**src/rtl/mem_arbiter_n_pkg.sv**
```systemverilog
// rtl/mem_arbiter_n_pkg.sv - shared types and width helpers for the N-master memory arbiter
//
// Purpose: FSM state encoding and the width helpers used by the arbiter
// top and its winner picker.

package mem_arbiter_n_pkg;

    typedef enum logic [1:0] {
        ST_IDLE = 2'd0,
        ST_BUSY = 2'd1,
        ST_RESP = 2'd2
    } arb_state_t;

    // Width of a master index; a single master still needs one bit.
    function automatic int idx_width(input int n);
        return (n > 1) ? $clog2(n) : 1;
    endfunction

    // Width of the BUSY timeout counter; kept at least one bit when disabled.
    function automatic int tcnt_width(input int timeout);
        return (timeout > 0) ? $clog2(timeout + 1) : 1;
    endfunction

endpackage

```
**src/rtl/mem_arbiter_n_rr_pick.sv**
```systemverilog
// rtl/mem_arbiter_n_rr_pick.sv - combinational fixed/round-robin winner picker
//
// Purpose: choose one requester out of N, either lowest index first or
// searching upward from the master after last_grant with wrap-around.
// Ports:
//   req        in   N       active requests
//   last_grant in   IDX_W   index of the previous winner
//   rr_mode    in   1       0 = fixed priority, 1 = round-robin
//   winner     out  N       one-hot winner, 0 when no request
//   winner_idx out  IDX_W   binary index of the winner
//   found      out  1       at least one request present

module mem_arbiter_n_rr_pick
    import mem_arbiter_n_pkg::*;
#(
    parameter int N     = 2,
    parameter int IDX_W = idx_width(N)
) (
    input  logic [N-1:0]     req,
    input  logic [IDX_W-1:0] last_grant,
    input  logic             rr_mode,
    output logic [N-1:0]     winner,
    output logic [IDX_W-1:0] winner_idx,
    output logic             found
);

    always_comb begin
        int start;
        int cand;
        winner     = '0;
        winner_idx = '0;
        found      = 1'b0;
        start      = 0;
        cand       = 0;
        if (rr_mode) begin
            start = int'(last_grant) + 1;
            if (start >= N) begin
                start = 0;
            end
        end
        // Walk candidates in priority order; the inner loop keeps every
        // vector index constant so no variable bit-select is needed.
        for (int i = 0; i < N; i++) begin
            cand = start + i;
            if (cand >= N) begin
                cand = cand - N;
            end
            for (int j = 0; j < N; j++) begin
                if (!found && j == cand && req[j]) begin
                    found      = 1'b1;
                    winner[j]  = 1'b1;
                    winner_idx = IDX_W'(j);
                end
            end
        end
    end

endmodule

```
**src/rtl/mem_arbiter_n.sv**
```systemverilog
// rtl/mem_arbiter_n.sv - N-master to one-slave memory arbiter with wait states and timeout
//
// Purpose: arbitrate N bus masters onto one memory slave using a
// three-phase IDLE -> BUSY -> RESP protocol, fixed or round-robin priority,
// slave wait states and an optional BUSY timeout that answers with an error.
// Ports:
//   CLK, RESET      clock, synchronous active-high reset
//   m_htrans/haddr/hwrite/hwdata  per-master requests (packed, master i at slice i)
//   m_hrdata        shared read data; m_hready/m_herr one-cycle per-master pulses
//   grant           one-hot current owner; stall = any request not completing now
//   s_htrans/haddr/hwrite/hwdata  slave request; s_hrdata/s_hready slave response

module mem_arbiter_n
    import mem_arbiter_n_pkg::*;
#(
    parameter int N_MASTERS = 2,
    parameter int ADDR_W    = 64,
    parameter int DATA_W    = 64,
    parameter int RR_MODE   = 1,
    parameter int TIMEOUT   = 16
) (
    input  logic                          CLK,
    input  logic                          RESET,
    input  logic [N_MASTERS-1:0]          m_htrans,
    input  logic [N_MASTERS*ADDR_W-1:0]   m_haddr,
    input  logic [N_MASTERS-1:0]          m_hwrite,
    input  logic [N_MASTERS*DATA_W-1:0]   m_hwdata,
    output logic [DATA_W-1:0]             m_hrdata,
    output logic [N_MASTERS-1:0]          m_hready,
    output logic [N_MASTERS-1:0]          m_herr,
    output logic [N_MASTERS-1:0]          grant,
    output logic                          stall,
    output logic                          s_htrans,
    output logic [ADDR_W-1:0]             s_haddr,
    output logic                          s_hwrite,
    output logic [DATA_W-1:0]             s_hwdata,
    input  logic [DATA_W-1:0]             s_hrdata,
    input  logic                          s_hready
);

    localparam int IDX_W  = idx_width(N_MASTERS);
    localparam int TCNT_W = tcnt_width(TIMEOUT);
    localparam logic [TCNT_W-1:0] TO_LAST = TCNT_W'((TIMEOUT > 0) ? TIMEOUT - 1 : 0);
    localparam logic [IDX_W-1:0]  LAST_RST = IDX_W'(N_MASTERS - 1);

    arb_state_t             state;
    arb_state_t             next_state;
    logic [N_MASTERS-1:0]   grant_q;
    logic [IDX_W-1:0]       last_grant;
    logic                   err_q;
    logic [TCNT_W-1:0]      tcount;
    logic                   timeout_hit;

    logic [N_MASTERS-1:0]   pick_onehot;
    logic [IDX_W-1:0]       pick_idx;
    logic                   pick_found;
    logic [ADDR_W-1:0]      sel_addr;
    logic [DATA_W-1:0]      sel_wdata;
    logic                   sel_write;

    mem_arbiter_n_rr_pick #(
        .N     (N_MASTERS),
        .IDX_W (IDX_W)
    ) u_pick (
        .req        (m_htrans),
        .last_grant (last_grant),
        .rr_mode    (RR_MODE != 0),
        .winner     (pick_onehot),
        .winner_idx (pick_idx),
        .found      (pick_found)
    );

    // One-hot mux of the winning master's request fields.
    always_comb begin
        sel_addr  = '0;
        sel_wdata = '0;
        sel_write = 1'b0;
        for (int i = 0; i < N_MASTERS; i++) begin
            if (pick_onehot[i]) begin
                sel_addr  = m_haddr[i*ADDR_W +: ADDR_W];
                sel_wdata = m_hwdata[i*DATA_W +: DATA_W];
                sel_write = m_hwrite[i];
            end
        end
    end

    always_ff @(posedge CLK) begin
        if (RESET) begin
            state <= ST_IDLE;
        end else begin
            state <= next_state;
        end
    end

    always_comb begin
        next_state  = state;
        timeout_hit = 1'b0;
        case (state)
            ST_IDLE: begin
                if (pick_found) begin
                    next_state = ST_BUSY;
                end
            end
            ST_BUSY: begin
                // A real completion wins over a timeout landing in the same cycle.
                if (s_hready) begin
                    next_state = ST_RESP;
                end else if (TIMEOUT != 0 && tcount == TO_LAST) begin
                    timeout_hit = 1'b1;
                    next_state  = ST_RESP;
                end
            end
            ST_RESP: begin
                next_state = ST_IDLE;
            end
            default: begin
                next_state = ST_IDLE;
            end
        endcase
    end

    always_ff @(posedge CLK) begin
        if (RESET) begin
            grant_q    <= '0;
            last_grant <= LAST_RST;
            err_q      <= 1'b0;
            tcount     <= '0;
            m_hrdata   <= '0;
            s_haddr    <= '0;
            s_hwrite   <= 1'b0;
            s_hwdata   <= '0;
        end else begin
            case (state)
                ST_IDLE: begin
                    if (pick_found) begin
                        grant_q    <= pick_onehot;
                        last_grant <= pick_idx;
                        s_haddr    <= sel_addr;
                        s_hwrite   <= sel_write;
                        s_hwdata   <= sel_wdata;
                        err_q      <= 1'b0;
                        tcount     <= '0;
                    end
                end
                ST_BUSY: begin
                    if (s_hready) begin
                        m_hrdata <= s_hwrite ? '0 : s_hrdata;
                        err_q    <= 1'b0;
                    end else if (timeout_hit) begin
                        m_hrdata <= '0;
                        err_q    <= 1'b1;
                    end else begin
                        tcount <= tcount + TCNT_W'(1);
                    end
                end
                ST_RESP: begin
                    grant_q <= '0;
                end
                default: begin
                    grant_q <= '0;
                end
            endcase
        end
    end

    // Response pulses decode registered state only, so they cannot glitch.
    assign grant    = grant_q;
    assign m_hready = (state == ST_RESP) ? grant_q : '0;
    assign m_herr   = (state == ST_RESP && err_q) ? grant_q : '0;
    assign s_htrans = (state == ST_BUSY);
    assign stall    = |(m_htrans & ~m_hready);

endmodule

```
**config.mk**
```make
export PLATFORM = ihp-sg13g2
export DESIGN_NAME = mem_arbiter_n
export DESIGN_NICKNAME = d
export VERILOG_FILES = /design/src/rtl/mem_arbiter_n_pkg.sv /design/src/rtl/mem_arbiter_n_rr_pick.sv /design/src/rtl/mem_arbiter_n.sv
export SDC_FILE = /design/constraint.sdc
export NUM_CORES = 1
export LEC_CHECK = 0
export ABC_AREA = 1
export BUFFER_PORTS_ARGS = -buffer_cell sg13g2_buf_2
export CORE_MARGIN = 24
export CORE_UTILIZATION = 31
export DETAILED_ROUTE_END_ITERATION = 8
export PLACE_DENSITY = 0.62
export SETUP_SLACK_MARGIN = 0.4
export SLEW_MARGIN = 40
export SYNTH_ARGS = -nofsm -noshare
export SYNTH_HDL_FRONTEND = slang
export SYNTH_SLANG_ARGS = --single-unit
```
**constraint.sdc**
```tcl
create_clock -name CLK -period 1.2 [get_ports CLK]
set_clock_uncertainty 0.2 [all_clocks]
set_input_delay 0.06 -clock CLK [delete_from_list [all_inputs] [get_ports CLK]]
set_output_delay 0.06 -clock CLK [all_outputs]
set_load 0.05 [all_outputs]
```
Word-level counts from Yosys, hierarchy flattened
Cells that the tools add are included.

storage, ports and cells
  output and inout port bits = 201
  flip-flop bits (word level) = 204
  word-level logic and storage cells = 93
  input port bits = 327

operators by class
  order comparisons = 3
  eq/ne operators = 10
  reduce and logical (&&, ||, !) cells = 23
  bitwise gates (word level) = 3
  $add $sub $neg = 5
  muxes and demuxes = 40

operator list
  kind                   number
  $mux 64                7
  $ge 32x3->1 const B    3
  $mux 32                3
  $eq 2x32->1 const A    2
  $logic_not 32->1       2
  $sub 32x3->32 const B  2
  $add 32x2->32 const B  1
  $mux 1                 17
  $mux 5                 3
  $mux 2                 6
  $pmux 5 s2             1
  $logic_and 1x1->1      8
  $pmux 2 s2             2
  $reduce_and 2->1       4
  $ne 2x2->1 const B     3
  $ne 3x1->1 const B     2
  $add 5x1->5 const B    1
  $eq 5x4->1 const B     1
  $reduce_and 4->1       1
  $reduce_bool 2->1      2
  $logic_not 1->1        3
  $reduce_and 3->1       1
  $add 1x1->2 const B    1
  $and 2x2->2            1
  7 further kinds        7

Longest topological paths before layout
Gate-level depths: netlist of run 1.

  depth after elaboration = 22
  mapped depth = 9
  gate-level depth less buffers = 8

By module
From an unflattened synthesis of run 1, not the netlist that was laid out.

unflattened totals
  cell total of the unflattened synthesis = 1017
  area, all modules = 17041.4 µm²

by module, submodules not included
  module                 times used  seq. area each (µm²)  area each (µm²)  cells each
  mem_arbiter_n          1           9993.7                16959.7          1007
  mem_arbiter_n_rr_pick  1           0.0                   81.6             10

Worst setup path before layout of run 1
No wires, ideal clock.

  kind = register to output
  from = register grant_q[0], in the netlist grant[0]
  to = output m_herr[0]
  stages on the path, launching flop included = 5
  arrival time = 1.399 ns
  required time = 0.940 ns
  buffers on the path = 0
  setup slack = -0.459 ns
  path through = dfrbpq_1 > inv_1 > nor3_1 > inv_1 > nor2_1

on the way
  cells in the longest elaborated chain, start to end = 1

RTL lines
  element                 line                  RTL
  from (decl)             mem_arbiter_n.sv:48   logic [N_MASTERS-1:0] grant_q;
  from (signal assigned)  mem_arbiter_n.sv:136  grant_q <= pick_onehot;
  $mux 2                  mem_arbiter_n.sv:169  assign m_herr = (state == ST_RESP && err_q) ? grant_q : '0;
  to (decl)               mem_arbiter_n.sv:30   output logic [N_MASTERS-1:0] m_herr,

Every way passes these cells.

Worst setup path after layout of run 1
  from = register state[0]
  to = register s_hwdata[52]

on the way
  cells in the longest elaborated chain, start to end = 2

RTL lines
  element                     line                  RTL
  from (decl)                 mem_arbiter_n.sv:46   arb_state_t state;
  from (signal assigned)      mem_arbiter_n.sv:91   state <= next_state;
  $logic_not 2->1             mem_arbiter_n.sv:133  case (state)
  $reduce_and 2->1 (no line)  --
  to (signal assigned)        mem_arbiter_n.sv:140  s_hwdata <= sel_wdata;
  to (decl)                   mem_arbiter_n.sv:36   output logic [DATA_W-1:0] s_hwdata,

Every way passes these cells.
A chain may end at the register's enable or synchronous reset.

==> reports/metrics.yaml, run 1 <==
worst_setup_path:
  end_kind: "flip-flop"
  critPathKind: "reg -> reg"
  cp.required_ps: 1160
  start_kind: "flip-flop"
  critPathMaxFanout: 8
  worst_ep_arrival_time_ps: 1320
clock_tree:
  cts_inserted_buffers: 31
  cts.reportedPaths.clkPinSlew_ps: 30
  cts_root_buffer: "buf_8"
  clock_path_buffers: 3
  clkSinkCount: 204
  cts_tree: "built"
  htreeDepth: 2
  clk_latency_ps: 310
  hold_buffers: 323
synthesis:
  yosysTopAreaCell: "dfrbpq_1"
  yosys_warnings: 1
  yosysMostFrequentCell: "a21oi_1"
  synthTopCellsByArea: "dfrbpq_1, a21oi_1, a22oi_1"
  yosysSeqAreaShare: 0.584
  syn_avg_cell_area_um2: 17.9
  syn-cell-area_um2: 17100
  synth_cells: 958
  ys_ff_latch: 204
  synth_common_cells: "a21oi_1, dfrbpq_1, nand2_1, a22oi_1, nand3_1"
  synth_top_area_share: 0.584
  ys.flop_type: "dfrbpq_1"
  ys_types: 23
placed_design:
  place.port_buffers: 527
  gp_congestion: 0.642
  pre_cts_ws_ps: -81.2
  dp_hpwl_um: 50400
timing:
  finalSetupViolCount: 195
  fanout_violations: 0
  rsz0062_at_grt: "yes"
  worst_hold_slack_ps: -99.6
  fin_crit_sh: 1.13
  hold_viol: 10
  tightest_slew_ps: 252
  relSlewSlack: 0.899
  slew_violations: 0
  fmax_mhz: 738
  fin_ws_ps: -155
  finalCriticalPeriod_ps: 1360
grt:
  grt_first_pass_wirelength_um: 119000
  grtUsageTotal: 0.133
  grt_max_degree: 9
  first_global_vias: 13600
  grt-ovfl-total: 0
  antenna_found_initial: 0
power_and_ir_drop:
  p_leak_nw: 1500
  p_per_area_nw_per_um2: 562
  total_power_mw: 22.3
  irDropWorstVdd_v: 0.00589
floorplanning:
  fp-row-count: 61
  core_area_um2: 54100
  num_tap_cells: 0
  io_pins: 528
  die_area_um2: 80000
  die_w_um: 283
  start_util: 0.316
  fp.dieH_um: 283
detailed_routing:
  first_iter_violations: 1335
  vias: 14200
  detail-route-antenna-nets: 0
  wl_per_cell_um: 37.7
  first_pass_iters: 5
  wirelength_um: 89500
  via_per_inst: 5.98
  drc: 0
finish:
  nets: 2697
  antenna_cells: 0
  drive_above_1_share: 0.496
  synthToLayoutAreaGrowth_pct: 132
  final_core_util: 0.735
  n_fill_cell: 1930
hold_path:
  hold_path.class: "in -> reg"
run:
  drv_cap: 0
run_status:
  violations: "hold timing, setup timing"
  run_status: "finished with violations"
==> kinds of logic (layout without fill, tap and decap cells) <==
| group | after synthesis | count (layout) | share of synthesized area |
|---|---|---|---|
| buffers and inverters | 117 | 1327 | 0.0718 |
| AO/OA/AOI/OAI | 336 | 336 | 0.192 |
| flip-flops | 204 | 204 | 0.584 |
| other | 1 | 204 | 0.000424 |
| AND/OR/NAND/NOR | 300 | 300 | 0.152 |
==> power breakdown <==
part           internal [mW]  switching, mW
logic                   3.33           2.82
registers               10.0          0.312
clock network           3.68           2.19
==> per-stage QoR <==
| stage | std cells | area [µm²] | TNS, ps |
|---|---|---|---|
| floorplan | 1161 | 19700 | -46.8 |
| global placement | 1780 | 25100 | -2960 |
| detailed placement | 1780 | 25100 | -5590 |
| CTS | 2275 | 38200 | -7120 |
| global route | 2371 | 39800 | -27890 |
| finish | 2371 | 39800 | -14110 |
==> flip-flops by register name, summed over array words and instances, names as in the netlist <==
| signal | cells |
|---|---|
| m_hrdata | 64 |
| s_haddr | 64 |
| s_hwdata | 64 |
| tcount | 5 |
| grant | 2 |
| state | 2 |
| err_q | 1 |
| last_grant | 1 |
| s_hwrite | 1 |
==> final cells by class <==
cell class	count	area (µm²)	area share
clock inverter	1	10.9	0.000274
clock buffer	33	1390	0.0349
sequential	204	10400	0.260
multi-input combinational	636	6900	0.174
inverter	14	109	0.00274
tie	204	1480	0.0372
timing repair buffer	1279	19500	0.491
==> cells in the final DEF (no fill, tap or decap), types with 2 or more instances in the layout <==
master / count
a21oi_1: 108
a21oi_2: 98
a22oi_1: 129
and2_2: 2
buf_1: 262
buf_16: 84
buf_2: 352
buf_4: 15
buf_8: 276
dfrbpq_1: 5
dfrbpq_2: 199
dlygate4sd3_1: 323
inv_1: 6
inv_2: 5
inv_4: 3
nand2_1: 11
nand2_2: 132
nand2b_1: 4
nand3_1: 71
nand4_1: 63
nor2_1: 3
nor2_2: 6
nor3_1: 3
nor3_2: 2
tiehi: 204
==> worst max-delay path, stage by stage, from the launching register on <==
cell and delay (ps):
dfrbpq_2 200, nor2_2 100, buf_1 90, and2_2 140, buf_16 100, buf_16 70
buf_16 70, a22oi_1 100, a21oi_2 120
==> per-layer routing <==
metal | part of all wire | vias to the layer above | wire, µm | track usage
Metal1 | - | 6286 | - | -
Metal2 | 0.55 | 6961 | 48800 | 0.360
Metal3 | 0.36 | 934 | 32600 | 0.176
Metal4 | 0.089 | 4 | 7950 | 0.0160
Metal5 | 0.0011 | - | 100 | 0.000299
==> worst paths after layout <==
path / from / to / slack, ps / cells past startpoint
max: state[0]$_SDFFE_PP0P_ / s_hwdata[52]$_SDFFE_PP0P_ / -160 / 8
max reg2reg: state[0]$_SDFFE_PP0P_ / s_hwdata[52]$_SDFFE_PP0P_ / -160 / 8
min: s_hready / m_hrdata[31]$_SDFFE_PP0P_ / -100 / 4
min reg2reg: tcount[4]$_SDFFE_PP0P_ / tcount[4]$_SDFFE_PP0P_ / 80 / 2
==> timing repair <==
item | CTS | global route
endpoints found under the setup margin | 405 | 405
pin swaps | 101 | 97
resized for setup | 820 | 92
gates cloned | 0 | 0
setup buffers | 138 | 96
hold endpoints to repair | 201 | 10
Note: power is estimated with default switching activity, not from simulation.
==> run 2, diff against run 1 <==
Settings changed: GPL_TIMING_DRIVEN set to 0, SETUP_SLACK_MARGIN 0.4 to 0.02.
==> run 2 against run 1 <==
Against the previous run:
- the run ends with setup timing unresolved
- wire length down 5.3%
- via count down 7.0%
- fmax down 2.6%
- non-clock buffer count down 138
==> reports/metrics.yaml, run 2 (same netlist as run 1, synthesis figures left out) <==
timing:
  rsz0062_at_grt: "yes"
  relSlewSlack: 0.842  # -0.0570
  tightest_slew_ps: 395  # +143 ps
  fin_crit_sh: 1.16  # +0.0297
  finalCriticalPeriod_ps: 1390  # +35.6 ps
  fin_ws_ps: -191  # -35.6 ps
  finalSetupViolCount: 205  # +5.1%
  hold_viol: 0  # -10
  fmax_mhz: 719  # -2.6%
  slew_violations: 0  # unchanged
  fanout_violations: 0  # unchanged
run:
  drv_cap: 0  # unchanged
finish:
  nets: 2559  # -5.1%
  fin_area_um2: 36800  # -7.4%
  n_fill_cell: 2226  # +15%
  drive_above_1_share: 0.442  # -0.0540
  antenna_cells: 0  # unchanged
  final_common_cell: "buf_2"
  synthToLayoutAreaGrowth_pct: 115
  reg_top3: "m_hrdata: 64 flops, s_haddr: 64 flops, s_hwdata: 64 flops"
  final_cell_mix: "buf_2, dlygate4sd3_1, tiehi, dfrbpq_1, a22oi_1"
grt:
  grt-ovfl-total: 0  # unchanged
  use_metal3: 0.181  # +0.00543
  grt_first_pass_wirelength_um: 113000  # -4.3%
  grt_max_degree: 9  # unchanged
  antenna_found_initial: 0  # unchanged
  grtUsageTotal: 0.128  # -0.00502
  grt_use_metal2: 0.333  # -0.0273
  first_global_vias: 13000  # -3.8%
  grt_busiest_layer: "Metal2"
  globalRoutemetal4Util: 0.0141  # -0.00186
run_status:
  run_status: "finished with violations"
  violations: "setup timing"
power_and_ir_drop:
  p_leak_nw: 1570  # +4.5%
  p_per_area_nw_per_um2: 589  # +4.8%
  total_power_mw: 21.7  # -2.9%
  irDropWorstVdd_v: 0.0112  # +90%
clock_tree:
  cts_inserted_buffers: 31  # unchanged
  cts.reportedPaths.clkPinSlew_ps: 30  # about the same
  clkSinkCount: 204  # unchanged
  htreeDepth: 2  # unchanged
  cts_root_buffer: "buf_8"
  clk_latency_ps: 300  # about the same
  cts_tree: "built"
  clock_path_buffers: 3  # unchanged
floorplanning:
  fp.dieH_um: 283  # unchanged
  num_tap_cells: 0  # unchanged
  start_util: 0.316  # unchanged
  io_pins: 528  # unchanged
  die_area_um2: 80000  # unchanged
  die_w_um: 283  # unchanged
  core_area_um2: 54100  # unchanged
  fp-row-count: 61  # unchanged
detailed_routing:
  vias: 13200  # -7.0%
  first_pass_iters: 5  # unchanged
  wl_per_cell_um: 38.0  # +0.60%
  detail-route-antenna-nets: 0  # unchanged
  first_iter_violations: 1126  # -16%
  wirelength_um: 84800  # -5.3%
  drc: 0  # unchanged
  via_per_inst: 5.91  # -1.3%
worst_setup_path:
  worst_ep_arrival_time_ps: 1370  # +50 ps
  critPathKind: "reg -> reg"
  start_kind: "flip-flop"
  end_kind: "flip-flop"
  cp.required_ps: 1180  # +20 ps
  critPathMaxFanout: 8  # unchanged
placed_design:
  dpl-instance-area_um2: 24100  # -4.1%
  place.port_buffers: 526  # -0.19%
  pre_cts_ws_ps: -821  # -740 ps
  gp_congestion: 0.628  # -2.2%
  dp_hpwl_um: 55400  # +9.9%
hold_path:
  hold_path.class: "in -> reg"
[run 2: layout make-up]
class,count,area [µm²],share of cell area
clock inverter,1,10.9,0.000296
tie,204,1480,0.0402
timing repair buffer,1047,14800,0.402
clock buffer,33,1390,0.0377
inverter,14,107,0.00291
buffer,94,2170,0.0589
sequential,204,10000,0.272
multi-input combinational,636,6860,0.186
[run 2: per-stage QoR]
step | hold WS (ps) | util | instances | TNS, ps
final | 62.5 | 0.681 | 2233 | -21840
after global routing | 71.4 | 0.681 | 2233 | -36020
after CTS | 37.4 | 0.653 | 2206 | -16320
after detailed placement | 40.2 | 0.445 | 1787 | -103220
after global placement | 41.9 | 0.432 | 1687 | -13400
after floorplan | -25.5 | - | 1161 | -46.8
[run 2: worst paths after layout]
| path | from | end | slack (ps) | depth (start not counted) |
|---|---|---|---|---|
| min | s_hready | m_hrdata[34]$_SDFFE_PP0P_ | 60 | 5 |
| max reg2reg | tcount[0]$_SDFFE_PP0P_ | m_hrdata[53]$_SDFFE_PP0P_ | -190 | 10 |
| max | tcount[0]$_SDFFE_PP0P_ | m_hrdata[53]$_SDFFE_PP0P_ | -190 | 10 |
| min reg2reg | tcount[4]$_SDFFE_PP0P_ | tcount[4]$_SDFFE_PP0P_ | 70 | 2 |
[run 2: metal layers]
metal,vias up,wire [µm]
Metal5,-,45
Metal4,10,7300
Metal3,779,33000
Metal2,6367,44400
Metal1,6031,-
[run 2: where the power goes]
part / internal (mW) / switching [mW]
registers: 9.86 / 0.204
clock network: 3.68 / 2.13
logic: 3.02 / 2.79
[run 2: critical path, stage by stage (launching register included)]
cell and delay (ps):
dfrbpq_2 190, nand2_2 70, nor3_2 130, nand3_1 100, buf_2 110, buf_8 90
buf_16 90, buf_16 80, buf_16 70, nand3_1 50, a21oi_1 80
[run 2: repair_timing]
item / 4_1_cts / 5_1_grt
resized for setup: 506 / 164
setup buffers: 57 / 42
hold endpoints to repair: 203 / 0
pin swaps: 172 / 132
hold buffers: 330 / 0
setup endpoints to repair: 205 / 210
==> run 3, diff against run 2 <==
--- a/constraint.sdc
+++ b/constraint.sdc
@@ -4,2 +4,2 @@
 set_output_delay 0.06 -clock CLK [all_outputs]
-set_load 0.05 [all_outputs]
+set_load 0.01 [all_outputs]
==> run 3 against run 2 <==
Against the previous run:
- sequential power about the same
- sequential share of layout area up 0.56 points
- the flow still finishes with violations (setup timing)
- first-iteration DRC count shrank 12%
- global-route usage down 0.32 points
- fmax increased by 1.3%
- largest cell class unchanged
- non-clock buffer count shrank 11
- power down 5.2%
- die area unchanged
- setup slack better by 18 ps
- register-to-register slack gained 20 ps
- final area decreased by 2.0%
- critical path depth is 1 lower
==> reports/metrics.yaml, run 3 (same netlist as run 1, synthesis figures left out) <==
run_status:
  run_status: "finished with violations"
  violations: "setup timing"
grt:
  grt_first_pass_wirelength_um: 112000  # -1.7%
  grt_max_degree: 9  # unchanged
  grtUsageTotal: 0.125  # -0.00318
  antenna_found_initial: 0  # unchanged
  grt-ovfl-total: 0  # unchanged
  first_global_vias: 13100  # +0.43%
timing:
  setup_tns_ps: -18330  # +3500 ps
  tightest_slew_ps: 331  # -64.7 ps
  fin_ws_ps: -173  # +17.7 ps
  fmax_mhz: 728  # +1.3%
  relSlewSlack: 0.868  # +0.0258
  fin_crit_sh: 1.14  # -0.0147
  rsz0062_at_grt: "yes"
  hold_viol: 0  # unchanged
  fanout_violations: 0  # unchanged
  slew_violations: 0  # unchanged
  finalSetupViolCount: 205  # unchanged
  finalCriticalPeriod_ps: 1370  # -17.7 ps
finish:
  reg_top3: "m_hrdata: 64 flops, s_haddr: 64 flops, s_hwdata: 64 flops"
  fin_cells: 2222  # -0.49%
  final_cell_mix: "buf_2, dlygate4sd3_1, tiehi, dfrbpq_1, a22oi_1"
  antenna_cells: 0  # unchanged
  nets: 2548  # -0.43%
  final_core_util: 0.667  # -0.0136
  drive_above_1_share: 0.438  # -0.00456
  synthToLayoutAreaGrowth_pct: 111
  n_fill_cell: 2327  # +4.5%
  final_common_cell: "buf_2"
run:
  drv_cap: 0  # unchanged
clock_tree:
  cts_root_buffer: "buf_8"
  clk_latency_ps: 300  # about the same
  cts_tree: "built"
  clkSinkCount: 204  # unchanged
  cts_inserted_buffers: 31  # unchanged
  htreeDepth: 2  # unchanged
  clock_path_buffers: 3  # unchanged
  cts.reportedPaths.clkPinSlew_ps: 30  # about the same
worst_setup_path:
  critical_path_buf_inv_count: 5  # unchanged
  crit_cells: 9  # -1
  cp.required_ps: 1170  # about the same
  cp_cell_sequence: "nor2_2 -> nand2_2 -> buf_8 -> buf_16 -> buf_8 -> buf_16 -> buf_16 -> a22oi_1 -> a21oi_2"
  crit_path_end: "s_hwdata[46]$_SDFFE_PP0P_"
  cp_top_family: "buffers and inverters"
  critPathKind: "reg -> reg"
  worst_ep_arrival_time_ps: 1350  # -20 ps
  start_kind: "flip-flop"
  rr_worst_depth: 9  # -1
  end_kind: "flip-flop"
  slowest_delay_ps: 200  # about the same
  slowest_stage: "dfrbpq_2"
  crit_path_start: "state[0]$_SDFFE_PP0P_"
  reg2reg_slack_ps: -170  # +20 ps
  reg2reg_from: "state[0]$_SDFFE_PP0P_"
  r2r_end: "s_hwdata[46]$_SDFFE_PP0P_"
  critPathMaxFanout: 8  # unchanged
  crit_path_frequent_cell: "buf_16"
floorplanning:
  io_pins: 528  # unchanged
  fp-row-count: 61  # unchanged
  start_util: 0.316  # unchanged
  fp.dieH_um: 283  # unchanged
  die_area_um2: 80000  # unchanged
  die_w_um: 283  # unchanged
  num_tap_cells: 0  # unchanged
  core_area_um2: 54100  # unchanged
detailed_routing:
  detail-route-antenna-nets: 0  # unchanged
  wirelength_um: 81600  # -3.8%
  vias: 13000  # -1.4%
  wl_per_cell_um: 36.7  # -3.3%
  first_pass_iters: 5  # unchanged
  drc: 0  # unchanged
  via_per_inst: 5.85  # -0.90%
  first_iter_violations: 996  # -12%
power_and_ir_drop:
  irDropWorstVdd_v: 0.0153  # +37%
  p_leak_nw: 1580  # +0.98%
  p_per_area_nw_per_um2: 570  # -3.2%
placed_design:
  dp.cells: 1787  # unchanged
  place.port_buffers: 526  # unchanged
  dp_hpwl_um: 55100  # -0.44%
  gp_congestion: 0.626  # -0.32%
hold_path:
  hold_path.class: "in -> reg"
==> run 3: changes by cell type in the layout (fill, tap and decap cells not counted), sizes merged <==
cell / before / now
buf: 844 / 833
==> run 3: where the power goes <==
| part | internal [mW] | switching (mW) |
|---|---|---|
| clock | 3.68 | 2.09 |
| sequential | 9.86 | 0.198 |
| combinational | 2.75 | 1.98 |
| total | 16.3 | 4.26 |
==> run 3: layer usage <==
metal   GRT usage  wire, µm
Metal2      0.320     42300
Metal3      0.181     32700
Metal4     0.0129      6500
Metal5          0        20
==> run 3: how the worst min path moves through the flow <==
stage | slack (ps) | to | from | depth (start not counted)
floorplan | -30 | s_haddr[0]$_SDFFE_PP0P_ | m_haddr[0] | 2
global placement | 40 | s_haddr[26]$_SDFFE_PP0P_ | m_haddr[26] | 3
detailed placement | 40 | s_hwdata[31]$_SDFFE_PP0P_ | m_hwdata[31] | 3
CTS | 1 | m_hrdata[8]$_SDFFE_PP0P_ | RESET | 4
global route | 30 | m_hrdata[8]$_SDFFE_PP0P_ | RESET | 4
finish | 40 | m_hrdata[8]$_SDFFE_PP0P_ | RESET | 4
==> run 3: tightest hold or removal path, cell delays in order <==
cell     delay (ps)
buf_1            90
buf_1           150
buf_1           130
a21oi_1          50
==> run 3: repair_timing <==
| action | CTS | global route |
|---|---|---|
| setup buffers | 51 | 33 |
| pin swaps | 116 | 115 |
| resized for setup | 446 | 165 |
| endpoints found under the setup margin | 205 | 209 |
| hold endpoints to repair | 203 | 0 |
| hold buffers | 330 | 0 |
==> run 3: layout make-up <==
type,count,area [µm²],area share
Multi-Input combinational cell,636,6870,0.190
Clock inverter,1,10.9,0.000302
Inverter,14,103,0.00286
Tie cell,204,1480,0.0410
Timing Repair Buffer,1034,14200,0.392
Sequential cell,204,10000,0.277
Buffer,96,2080,0.0576
Clock buffer,33,1390,0.0384
==> run 3: per-stage QoR <==
step / power (mW) / hold slack (ps) / setup WS, ps / area (µm²)
5_1_grt: 21.1 / 30.8 / -228 / 36100
3_3_place_gp: 12.3 / 40.0 / -121 / 23300
4_1_cts: 19.9 / 1.17 / -101 / 34300
6_report: 20.6 / 39.6 / -173 / 36100
3_5_place_dp: 12.5 / 41.2 / -798 / 24100
2_1_floorplan: 11.2 / -25.5 / 98.0 / 18600
